`src/rtl/divisor_frequencia_param_if.sv`:
```
// rtl/divisor_frequencia_param_if.sv - control/output bundle for the multi-channel frequency divider
interface divisor_frequencia_param_if #(
    parameter int WIDTH = 24,
    parameter int N_CH  = 2
);
    logic                    enable;
    logic                    sync_clear;
    logic [N_CH*WIDTH-1:0]   div_val;
    logic [N_CH-1:0]         tick;
    logic [N_CH-1:0]         wave;

    modport master (
        output enable,
        output sync_clear,
        output div_val,
        input  tick,
        input  wave
    );

    modport slave (
        input  enable,
        input  sync_clear,
        input  div_val,
        output tick,
        output wave
    );
endinterface

```
`src/rtl/divisor_frequencia_param.sv`:
```
// rtl/divisor_frequencia_param.sv - N_CH independent synchronous dividers producing tick enables and square waves
module divisor_frequencia_param #(
    parameter int WIDTH = 24,
    parameter int N_CH  = 2
) (
    input  logic                         clk,
    input  logic                         reset,
    divisor_frequencia_param_if.slave    bus
);
    localparam logic [WIDTH-1:0] ONE = WIDTH'(1);

    logic [N_CH-1:0][WIDTH-1:0] cnt_q, cnt_d;
    logic [N_CH-1:0][WIDTH-1:0] div_act_q, div_act_d;
    logic [N_CH-1:0]            tick_q, tick_d;
    logic [N_CH-1:0]            wave_q, wave_d;

    logic [N_CH-1:0][WIDTH-1:0] div_in;
    logic [N_CH-1:0][WIDTH-1:0] d_eff;
    logic [N_CH-1:0]            wrap;

    for (genvar g = 0; g < N_CH; g++) begin : g_ch
        assign div_in[g] = bus.div_val[g*WIDTH +: WIDTH];
        // A programmed ratio of zero behaves as divide-by-one.
        assign d_eff[g]  = (div_act_q[g] == '0) ? ONE : div_act_q[g];
        // >= keeps the counter bounded if the active ratio ever shrinks below it.
        assign wrap[g]   = (cnt_q[g] >= (d_eff[g] - ONE));
    end

    always_comb begin
        cnt_d     = cnt_q;
        div_act_d = div_act_q;
        tick_d    = '0;
        wave_d    = wave_q;
        for (int ch = 0; ch < N_CH; ch++) begin
            if (bus.sync_clear) begin
                cnt_d[ch]  = '0;
                wave_d[ch] = 1'b0;
            end else if (bus.enable) begin
                if (wrap[ch]) begin
                    cnt_d[ch]     = '0;
                    tick_d[ch]    = 1'b1;
                    wave_d[ch]    = ~wave_q[ch];
                    div_act_d[ch] = div_in[ch];
                end else begin
                    cnt_d[ch] = cnt_q[ch] + ONE;
                end
            end
        end
    end

    // Reset reloads the active ratio so the first period already uses the programmed value.
    always_ff @(posedge clk) begin
        if (reset) begin
            cnt_q     <= '0;
            div_act_q <= div_in;
            tick_q    <= '0;
            wave_q    <= '0;
        end else begin
            cnt_q     <= cnt_d;
            div_act_q <= div_act_d;
            tick_q    <= tick_d;
            wave_q    <= wave_d;
        end
    end

    assign bus.tick = tick_q;
    assign bus.wave = wave_q;
endmodule
```
`src/flat_wrapper.sv`:
```
// flat-port wrapper written by rule: the top's interface ports become plain ports
module divisor_frequencia_param_flat 
#(
    parameter int WIDTH = 24,
    parameter int N_CH  = 2
)
  (clk, reset, bus_enable, bus_sync_clear, bus_div_val, bus_tick, bus_wave);
  divisor_frequencia_param_if #(.WIDTH(WIDTH), .N_CH(N_CH)) bus_i ();
  input  logic clk;
  input  logic reset;
  input wire logic [$bits(bus_i.enable)-1:0] bus_enable;
  input wire logic [$bits(bus_i.sync_clear)-1:0] bus_sync_clear;
  input wire logic [$bits(bus_i.div_val)-1:0] bus_div_val;
  output wire logic [$bits(bus_i.tick)-1:0] bus_tick;
  output wire logic [$bits(bus_i.wave)-1:0] bus_wave;
  assign bus_i.enable = bus_enable;
  assign bus_i.sync_clear = bus_sync_clear;
  assign bus_i.div_val = bus_div_val;
  assign bus_tick = bus_i.tick;
  assign bus_wave = bus_i.wave;
  divisor_frequencia_param #(.WIDTH(WIDTH), .N_CH(N_CH)) u_core (.clk(clk), .reset(reset), .bus(bus_i));
endmodule
```
`config.mk`:
```
export PLATFORM = asap7
export DESIGN_NAME = divisor_frequencia_param_flat
export DESIGN_NICKNAME = d
export VERILOG_FILES = /design/src/rtl/divisor_frequencia_param_if.sv /design/src/rtl/divisor_frequencia_param.sv /design/src/flat_wrapper.sv
export SDC_FILE = /design/constraint.sdc
export NUM_CORES = 1
export LEC_CHECK = 0
export BUFFER_PORTS_ARGS = -buffer_cell BUFx2_ASAP7_75t_R
export CORE_MARGIN = 2
export CORE_UTILIZATION = 40
export CORNER = WC
export DETAILED_ROUTE_END_ITERATION = 16
export SLEW_MARGIN = 20
export SYNTH_ARGS = -nofsm -noshare
export SYNTH_HDL_FRONTEND = slang
export SYNTH_SLANG_ARGS = --single-unit
export TNS_END_PERCENT = 30
```
`constraint.sdc`:
```
# times in ps, capacitances in fF
create_clock -name clk -period 825 [get_ports clk]
set_input_delay 165 -clock clk [delete_from_list [all_inputs] [get_ports clk]]
set_output_delay 165 -clock clk [all_outputs]
set_load 1 [all_outputs]
```
==> impl_metrics.yaml, run 1 <==
setup_path:
  timing.critical_path.required_ps: 902
  cpMaxStageDelayCell: "DFFHQNx1"
  path_max_fanout: 24
  path_class: "flip-flop to flip-flop"
  reg2regPathDepth: 10
  crit_path_max_incr_delay_ps: 104
  timing.critical_path.arrival_ps: 878
  worstPathCellList: "AND4x1, OR5x1, NOR2x1, OR4x1, OA211x2, OR4x1, OR5x1, OA222x2, NAND2x2, AO21x2"
  startpoint_type: "flip-flop"
  end_kind: "flip-flop"
synthesis:
  async_sr_flop_fraction: 0
  yosys_register_bits: 100
  syn_area_sq_um: 107
  synth_instances: 878
  yosys_warnings: 1
  synth_cell_type_count: 45
  ys_top_cells_by_count: "DFFHQNx1, INVx1, AND3x1, AO21x1, NAND2x1"
  synth_top_cells_by_area: "DFFHQNx1, AND3x1, XNOR2x2"
  cell_type_contributing_the_most_total_cell_area_after_synthesis: "DFFHQNx1"
  yosysMostFrequentCell: "DFFHQNx1"
  synth_area_per_cell_sq_um: 0.122
  synth.yosys.seq_area_share: 0.272
  synth.net_count: 930
  synth_flop_cell: "DFFHQNx1"
  post-synth-top-area-fraction: 0.272
routing:
  drc: 0
  drt_first_iter_violations: 205
  drt_wl_total_um: 2310
  via_per_inst: 7.62
  ant_nets: 0
  post_drt_wl_per_cell_um: 2.18
  dr_total_vias: 8089
  detailedRoute.firstPassIterationCount: 4
timing:
  max_clock_freq_ghz: 1.25
  worst_pin_slew_ps: 160
  timing_max_transition_violations_final: 0
  max-slew-margin-rel: 0.499
  rsz0062_at_grt: "no"
  final_period_minus_worst_setup_slack_ps: 800
  fin_tns_setup_ps: 0
  final_min_period_over_clock_period: 0.970
  finalSetupViolations: 0
  timing.final.hold_violations: 0
  fin_skew_ps: 8.64
  final.setup.worst_slack_ps: 24.6
  worst_hold_slack_ps: 89.1
layout:
  final_util: 0.440
  seq_area_sq_um: 29.2
  multiInputGateArea_sq_um: 70.2
  area_growth_syn_to_layout_pct: 8.20
  n_antenna_cell: 0
  fillCellCount: 1410
  layout.nets: 989
  final_layout_size_suffix_gt1_frac: 0.374
place:
  gpl.final_weighted_congestion: 0.563
  dp_hpwl_um: 1800
  count_of_buffers_from_port_buffering: 55
  post-place-ws_ps: 32.3
floorplanning:
  start_util: 0.406
  fp.dieW_um: 20.4
  ioPinCount: 56
  std_cell_rows: 60
  floorplan.core_area_sq_um: 264
  chipHeight_um: 20.4
  area_of_the_die_sq_um: 415
global_routing:
  grt_pass1_wl_um: 3650
  global_route.overflow_total: 0
  global_route.usage.total: 0.0668
  largest_net_degree_at_the_start_of_global_routing: 28
  number_of_global_route_vias_before_repair: 7299
clocking:
  clock_tree_from_tritoncts: "done"
  number_of_sinks_handled_by_clock_tree_synthesis: 100
  insertion_delay_to_the_later_sink_of_the_worst_skew_pair_ps: 100
  clock-root-buffer: "BUFx4"
  post_cts_resized: 0
  clk_pin_slew_worst_setup_hold_paths_ps: 49
  postCtsHoldBufs: 0
  numCtsBuffers: 9
  cts_buffer_depth: 2
  cts-htree-levels: 3
  cts_setup_buffers: 0
pwr:
  power-per-cell-area_mw_per_mm2: 2250
  power.static_leakage_nw: 1380
  power.ir.vdd_worst_uv: 860
min_path:
  whs_path_depth: 2
  hold_path.class: "input port to flip-flop"
run_status:
  outcome: "completed"
job:
  max_cap_violations: 0
[kinds of logic after synthesis]
group,after synthesis,share of synthesized area
adders and majority gates,4,0.00489
AOI/OAI and AO/OA,221,0.236
and+or+nand+nor,368,0.338
DFF,100,0.272
buffers and inverters,135,0.0742
xor gates and xnor gates,50,0.0747
[stage by stage]
stage	area [sq um]	cells	power, mW
floorplan	107	878	0.177
global placement	114	1044	0.187
detailed placement	114	1044	0.187
CTS	116	1060	0.263
global route	116	1062	0.270
finish	116	1062	0.262
[worst paths after layout]
kind	from	endpoint	slack (ps)
setup / recovery	u_core.div_act_q[21]	u_core.div_act_q[13]	25
hold / removal	bus_div_val[37]	u_core.div_act_q[37]	89
setup reg to reg	u_core.div_act_q[21]	u_core.div_act_q[13]	25
hold reg to reg	u_core.bus.wave[1]	u_core.bus.wave[1]	106
[registers in the layout, summed over array words and instances (netlist names)]
name / cells
u_core.bus.wave: 2
u_core.bus.tick: 2
u_core.cnt_q: 48
u_core.div_act_q: 48
[area by class of cell]
| class | instances | share of cell area |
|---|---|---|
| timing repair buffer | 100 | 0.0633 |
| multi-input combinational | 643 | 0.605 |
| clock buffer | 13 | 0.0174 |
| tap | 120 | 0.0301 |
| clock inverter | 3 | 0.00213 |
| sequential | 100 | 0.251 |
| inverter | 83 | 0.0314 |
[placed cells by master (no fill, tap or decap), types with 13 or more instances in the layout]
master,count
DFFHQNx1,100
BUFx2,96
INVx1,82
AND3x1,80
AO21x1,60
NAND2x1,55
OA211x2,41
XNOR2x2,38
AND2x2,36
OR3x1,36
OAI21x1,27
OR4x1,26
OR2x2,26
AND4x1,21
OA21x2,21
AO21x2,20
NOR2x1,19
OR5x1,16
NAND3x1,15
AO221x1,13
AND3x2,13
[report_power, final]
group	switching (mW)	internal (mW)	leakage, nW
Combinational	0.0278	0.0301	1060
Clock	0.0400	0.0393	42.3
Sequential	0.00590	0.117	277
[per-layer routing]
| layer | routed length, um | track usage |
|---|---|---|
| M2 | 1010 | 0.164 |
| M3 | 1080 | 0.129 |
| M4 | 170 | 0.0193 |
| M5 | 53 | 0.0126 |
| M6 | 0 | 0 |
| M7 | 0 | 0 |
[worst max-delay path: cells and delay by family (launching register included)]
kind | cells | cell delay, ps
compound gates | 3 | 178
flops | 1 | 104
simple gates | 7 | 483
Power figures use the tool's default switching activity.
==> run 2: changes to the inputs <==
--- a/config.mk
+++ b/config.mk
@@ -5,12 +5,14 @@
 export SDC_FILE = /design/constraint.sdc
 export NUM_CORES = 1
 export LEC_CHECK = 0
+export ABC_AREA = 1
 export BUFFER_PORTS_ARGS = -buffer_cell BUFx2_ASAP7_75t_R
 export CORE_MARGIN = 2
 export CORE_UTILIZATION = 40
 export CORNER = WC
 export DETAILED_ROUTE_END_ITERATION = 16
-export SLEW_MARGIN = 20
+export SETUP_SLACK_MARGIN = 5.0
+export SLEW_MARGIN = 5
 export SYNTH_ARGS = -nofsm -noshare
 export SYNTH_HDL_FRONTEND = slang
 export SYNTH_SLANG_ARGS = --single-unit
==> impl_metrics.yaml, run 2 <==
timing:
  fin_tns_setup_ps: 0
  max-slew-margin-rel: 0.525
  max_clock_freq_ghz: 1.28
  finalSetupViolations: 0
  timing_max_transition_violations_final: 0
  timing.final.hold_violations: 0
  final_min_period_over_clock_period: 0.947
  final_period_minus_worst_setup_slack_ps: 782
  worst_pin_slew_ps: 152
  rsz0062_at_grt: "no"
  fin_skew_ps: 7.75
pwr:
  power-per-cell-area_mw_per_mm2: 2040
  power.static_leakage_nw: 1540
  total_power_uw: 293
  power.ir.vdd_worst_uv: 1220
synthesis:
  post-synth-top-area-fraction: 0.222
  synth_flop_cell: "DFFHQNx1"
  yosys_warnings: 1
  cell_type_contributing_the_most_total_cell_area_after_synthesis: "DFFHQNx1"
  yosysMostFrequentCell: "NAND2x1"
  synth.yosys.seq_area_share: 0.222
  synth_area_per_cell_sq_um: 0.113
  yosys_register_bits: 100
  synth_top_cells_by_area: "DFFHQNx1, NAND2x1, OAI21x1"
  ys_top_cells_by_count: "NAND2x1, INVx1, NOR2x1, DFFHQNx1, OAI21x1"
  async_sr_flop_fraction: 0
  syn_area_sq_um: 131
  synth.net_count: 1214
  synth_instances: 1162
  synth_cell_type_count: 33
layout:
  final_layout_size_suffix_gt1_frac: 0.211
  area_growth_syn_to_layout_pct: 9.40
  most_common_cell_after_layout_fill_and_taps_aside: "NAND2x1"
  n_antenna_cell: 0
  mostFrequentLayoutCells: "NAND2x1, INVx1, NOR2x1"
  registers_with_the_most_flip_flops: "u_core.cnt_q (48), u_core.div_act_q (48)"
  layout.nets: 1307
  final_area_sq_um: 144
  final_util: 0.447
floorplanning:
  std_cell_rows: 66
  ioPinCount: 56
  start_util: 0.409
  area_of_the_die_sq_um: 489
  fp.dieW_um: 22.1
  chipHeight_um: 22.1
  floorplan.core_area_sq_um: 321
job:
  max_cap_violations: 0
setup_path:
  end_kind: "flip-flop"
  path_class: "flip-flop to flip-flop"
  timing.critical_path.arrival_ps: 862
  crit_path_max_incr_delay_ps: 107
  dominant_cell_type_by_count_on_the_critical_path: "NAND2x1"
  path_max_fanout: 24
  worstPathCellList: "NAND2x2, NOR2x1, NAND2x1, NOR2x2, AOI21x1, BUFx3, NAND3x2, AND2x2, OAI21x1, NAND2x1, NAND2x1, NOR2x1, NAND2x1, NOR2x1, NAND2x1, AOI21x1, AOI21x1, BUFx6f, NAND2x1, NAND2x2"
  ff2ff_setup_slack_ps: 43
  cpMaxStageDelayCell: "DFFHQNx1"
  startpoint_type: "flip-flop"
  timing.critical_path.required_ps: 905
clocking:
  number_of_sinks_handled_by_clock_tree_synthesis: 100
  insertion_delay_to_the_later_sink_of_the_worst_skew_pair_ps: 101
  clock-root-buffer: "BUFx4"
  cts_buffer_depth: 2
  clk_pin_slew_worst_setup_hold_paths_ps: 49
  cts-htree-levels: 3
  numCtsBuffers: 9
  postCtsHoldBufs: 0
  clock_tree_from_tritoncts: "done"
global_routing:
  number_of_global_route_vias_before_repair: 8423
  largest_net_degree_at_the_start_of_global_routing: 25
  global_route.usage.total: 0.0613
  grt_pass1_wl_um: 3950
  global_route.overflow_total: 0
routing:
  detailedRoute.firstPassIterationCount: 3
  drt_wl_total_um: 2370
  drt_first_iter_violations: 90
  ant_nets: 0
  post_drt_wl_per_cell_um: 1.70
  via_per_inst: 6.29
  dr_total_vias: 8751
  drc: 0
place:
  detailed_place.area_sq_um: 140
  gpl.final_weighted_congestion: 0.578
  count_of_buffers_from_port_buffering: 55
  dp_hpwl_um: 2040
run_status:
  outcome: "completed"
min_path:
  hold_path.class: "flip-flop to flip-flop"
==> run 2: cell count changes after synthesis, sizes merged, moves of 66 or more <==
cell,before,now
NAND2,57,310
INV,83,192
NOR2,19,120
AO21,80,14
OAI21,27,95
AOI21,8,87
==> run 2: stage by stage <==
step | std cells | hold WS [ps] | setup WS, ps
6_report | 1392 | 85.3 | 43.4
5_1_grt | 1392 | 80.4 | 5.56
4_1_cts | 1389 | 85.4 | 6.52
3_5_place_dp | 1372 | 84.6 | 6.80
3_3_place_gp | 1372 | 84.6 | 14.2
2_1_floorplan | 1162 | 81.7 | 31.6
==> run 2: worst paths after layout <==
kind                              from                   end  depth (start not counted)
setup reg to reg  u_core.div_act_q[21]  u_core.div_act_q[16]                         20
hold reg to reg     u_core.bus.wave[0]    u_core.bus.wave[0]                          1
hold / removal      u_core.bus.wave[0]    u_core.bus.wave[0]                          1
setup / recovery  u_core.div_act_q[21]  u_core.div_act_q[16]                         20
==> run 2: cells by family (layout without fill, tap and decap cells) <==
family	after synthesis	in the layout	synth area share
and+or+nand+nor	594	594	0.460
buffers and inverters	221	319	0.0878
AOI/OAI and AO/OA	206	206	0.182
DFF	100	100	0.222
xor gates and xnor gates	35	35	0.0427
adders and majority gates	6	6	0.00599
==> run 2: worst max-delay path, delay by kind of cell (launching register included) <==
kind	cells	cell delay, ps
AO/OA/AOI/OAI	4	122
flip-flops	1	107
AND/OR/NAND/NOR	14	400
buffers and inverters	2	114
==> run 2: timing repair <==
item	CTS	global route
setup buffers	1	3
setup endpoints to repair	7	63
pin swaps	1	0
gates resized for setup	0	5
==> run 2: per-layer routing <==
| metal | vias to the layer above | wire [um] | GRT usage |
|---|---|---|---|
| M7 | - | 0 | 0 |
| M2 | 4674 | 994 | 0.136 |
| M6 | 0 | 0 | 0 |
| M3 | 197 | 1220 | 0.130 |
| M5 | 2 | 60 | 0.0136 |
| M4 | 41 | 99 | 0.0163 |
| M1 | 3837 | - | - |
==> run 2: power breakdown <==
| part | switching [mW] | total (mW) | internal (mW) |
|---|---|---|---|
| clock | 0.0422 | 0.0840 | 0.0417 |
| combinational | 0.0525 | 0.0859 | 0.0322 |
| sequential | 0.00534 | 0.123 | 0.118 |
==> run 2: final cells by class <==
class / instances / area (sq um)
fill: 1763 / 178
multi-input combinational: 841 / 90.9
sequential: 100 / 29.2
timing repair buffer: 111 / 8.70
inverter: 192 / 8.49
tap: 132 / 3.85
clock buffer: 13 / 2.07
clock inverter: 3 / 0.569
==> run 3: changes to the inputs <==
--- a/config.mk
+++ b/config.mk
@@ -11,6 +11,7 @@
 export CORE_UTILIZATION = 40
 export CORNER = WC
 export DETAILED_ROUTE_END_ITERATION = 16
+export RECOVER_POWER = 50
 export SETUP_SLACK_MARGIN = 5.0
 export SLEW_MARGIN = 5
 export SYNTH_ARGS = -nofsm -noshare
==> constraint.sdc (replaced) <==
# times in ps, capacitances in fF
create_clock -name clk -period 870 [get_ports clk]
set_input_delay 217.5 -clock clk [delete_from_list [all_inputs] [get_ports clk]]
set_output_delay 217.5 -clock clk [all_outputs]
set_load 1 [all_outputs]
==> impl_metrics.yaml, run 3 (synthesis gave the netlist of run 2 again) <==
layout:
  final_cells: 1362
  final_layout_size_suffix_gt1_frac: 0.190
  n_antenna_cell: 0
  seq_area_sq_um: 29.2
  mostFrequentLayoutCells: "NAND2x1, INVx1, NOR2x1"
  most_common_cell_after_layout_fill_and_taps_aside: "NAND2x1"
  final_area_sq_um: 141
  registers_with_the_most_flip_flops: "u_core.cnt_q (48), u_core.div_act_q (48)"
  fillCellCount: 1716
  multiInputGateArea_sq_um: 90.8
  layout.nets: 1277
  area_growth_syn_to_layout_pct: 7.15
  final_util: 0.438
pwr:
  switchingPower_uw: 96.7
  power_report.internal_total_uw: 169
  p_comb_frac: 0.290
  power-per-cell-area_mw_per_mm2: 1890
  total_power_uw: 267
  swShare: 0.363
  power.static_leakage_nw: 1480
  sequentialPowerShare: 0.444
  clkPwrFrac: 0.266
  power.ir.vdd_worst_uv: 873
setup_path:
  cpMaxStageDelayCell: "DFFHQNx1"
  dominant_cell_type_by_count_on_the_critical_path: "NAND2x1"
  path_depth: 19
  crit_path_max_incr_delay_ps: 121
  timing.critical_path.buf_inv: 3
  ff2ff_setup_slack_ps: 46
  timing.rr.start: "u_core.div_act_q[6]"
  timing.critical_path.arrival_ps: 904
  startpoint_type: "flip-flop"
  path_class: "flip-flop to flip-flop"
  reg2regPathDepth: 19
  worstReg2RegEnd: "u_core.div_act_q[0]"
  timing.critical_path.required_ps: 950
  worstPathCellList: "NAND2x1, NOR2x1, NAND2x2, INVx3, AOI21x1, BUFx2, NAND3x2, NOR2x1, OAI21x1, NAND2x1, NAND3x1, NOR2x2, NAND2x2, NOR2x1, OAI21x1, OAI21x1, BUFx6f, NAND2x1, NAND2x1"
  end_kind: "flip-flop"
  cp_top_delay_family: "simple AND/OR/NAND/NOR gates"
  path_max_fanout: 14
timing:
  timing_max_transition_violations_final: 0
  fin_tns_setup_ps: 0
  final_period_minus_worst_setup_slack_ps: 824
  timing.final.hold_violations: 0
  rsz0062_at_grt: "yes"
  worst_pin_slew_ps: 147
  max_clock_freq_ghz: 1.21
  final_min_period_over_clock_period: 0.947
  fin_skew_ps: 9.49
  max-slew-margin-rel: 0.540
  finalSetupViolations: 0
global_routing:
  number_of_global_route_vias_before_repair: 8208
  global_route.usage.total: 0.0613
  grt_use_m2: 0.139
  largest_net_degree_at_the_start_of_global_routing: 25
  groute.layer.m4.usage: 0.0161
  grt_busiest_layer: "M2"
  grt_pass1_wl_um: 3950
  grt_use_m3: 0.128
  global_route.overflow_total: 0
floorplanning:
  chipHeight_um: 22.1
  std_cell_rows: 66
  start_util: 0.409
  ioPinCount: 56
  fp.dieW_um: 22.1
  floorplan.core_area_sq_um: 321
  area_of_the_die_sq_um: 489
min_path:
  hold_path.class: "flip-flop to flip-flop"
  whs_path_depth: 1
  hold_path_end: "u_core.bus.wave[0]"
  min_from: "u_core.bus.wave[0]"
routing:
  via_per_inst: 6.32
  post_drt_wl_per_cell_um: 1.77
  drc: 0
  dr_total_vias: 8614
  drt_first_iter_violations: 109
  ant_nets: 0
  drt_wl_total_um: 2410
  detailedRoute.firstPassIterationCount: 4
clocking:
  cts-htree-levels: 3
  number_of_sinks_handled_by_clock_tree_synthesis: 100
  clk_pin_slew_worst_setup_hold_paths_ps: 52
  clock_tree_from_tritoncts: "done"
  clock-root-buffer: "BUFx4"
  cts_buffer_depth: 2
  insertion_delay_to_the_later_sink_of_the_worst_skew_pair_ps: 104
  postCtsHoldBufs: 0
  numCtsBuffers: 9
place:
  detailed_place.area_sq_um: 138
  gpl.final_weighted_congestion: 0.575
  dp_hpwl_um: 2050
  post-place-cells: 1343
  count_of_buffers_from_port_buffering: 55
job:
  max_cap_violations: 0
run_status:
  outcome: "completed"
==> run 3: changes by cell type in the layout (fill, tap and decap cells not counted), moves of 2 or more <==
cell,previous run,this run
BUFx2,102,77
CKINVDCx8,0,2
INVx5,1,3
BUFx6f,7,1
==> run 3: how the worst max path moves through the flow <==
stage	slack, ps	to	startpoint
detailed placement	36	u_core.div_act_q[18]	u_core.div_act_q[6]
CTS	27	u_core.div_act_q[15]	u_core.div_act_q[5]
finish	46	u_core.div_act_q[0]	u_core.div_act_q[6]
global placement	42	u_core.div_act_q[16]	u_core.div_act_q[5]
global route	2	u_core.div_act_q[29]	u_core.div_act_q[36]
floorplan	77	u_core.div_act_q[17]	u_core.div_act_q[1]
==> run 3: what timing repair did <==
action | in CTS | in global routing
setup buffers | 0 | 3
resized for setup | 0 | 4
setup endpoints to repair | 0 | 40
==> run 3: area by class of cell <==
type	instances	share of cell area
clock buffer	11	0.0102
clock inverter	5	0.00673
inverter	192	0.0603
multi-input combinational	841	0.645
sequential	100	0.207
tap	132	0.0273
timing repair buffer	81	0.0435
==> run 3: through the flow <==
stage / worst slack, ps / hold WS [ps]
after global placement: 41.9 / 84.3
after global routing: 1.91 / 91.1
after detailed placement: 36.5 / 84.6
after CTS: 27.0 / 85.4
after floorplan: 76.6 / 81.7
final: 46.0 / 84.9
==> run 3: routing by layer <==
| metal | up-vias | share of wire | wire, um |
|---|---|---|---|
| M3 | 225 | 0.50 | 1210 |
| M4 | 41 | 0.049 | 119 |
| M7 | - | 0 | 0 |
| M5 | 0 | 0.026 | 63 |
| M2 | 4572 | 0.42 | 1020 |
| M1 | 3776 | - | - |
| M6 | 0 | 0 | 0 |
==> run 3: worst register-to-register path, delay by kind of cell, from the launching register on <==
| kind | cells | stage delay, ps |
|---|---|---|
| buffers and inverters | 3 | 155 |
| AOI/OAI and AO/OA | 4 | 141 |
| DFF | 1 | 121 |
| and+or+nand+nor | 12 | 384 |
==> run 3: power groups by stage <==
stage / clock [mW] / sequential (mW) / combinational (mW)
2_1_floorplan: 0 / 0.122 / 0.0679
3_3_place_gp: 0 / 0.123 / 0.0772
3_5_place_dp: 0 / 0.123 / 0.0773
4_1_cts: 0.0724 / 0.119 / 0.0776
5_1_grt: 0.0760 / 0.119 / 0.0818
6_report: 0.0709 / 0.118 / 0.0774
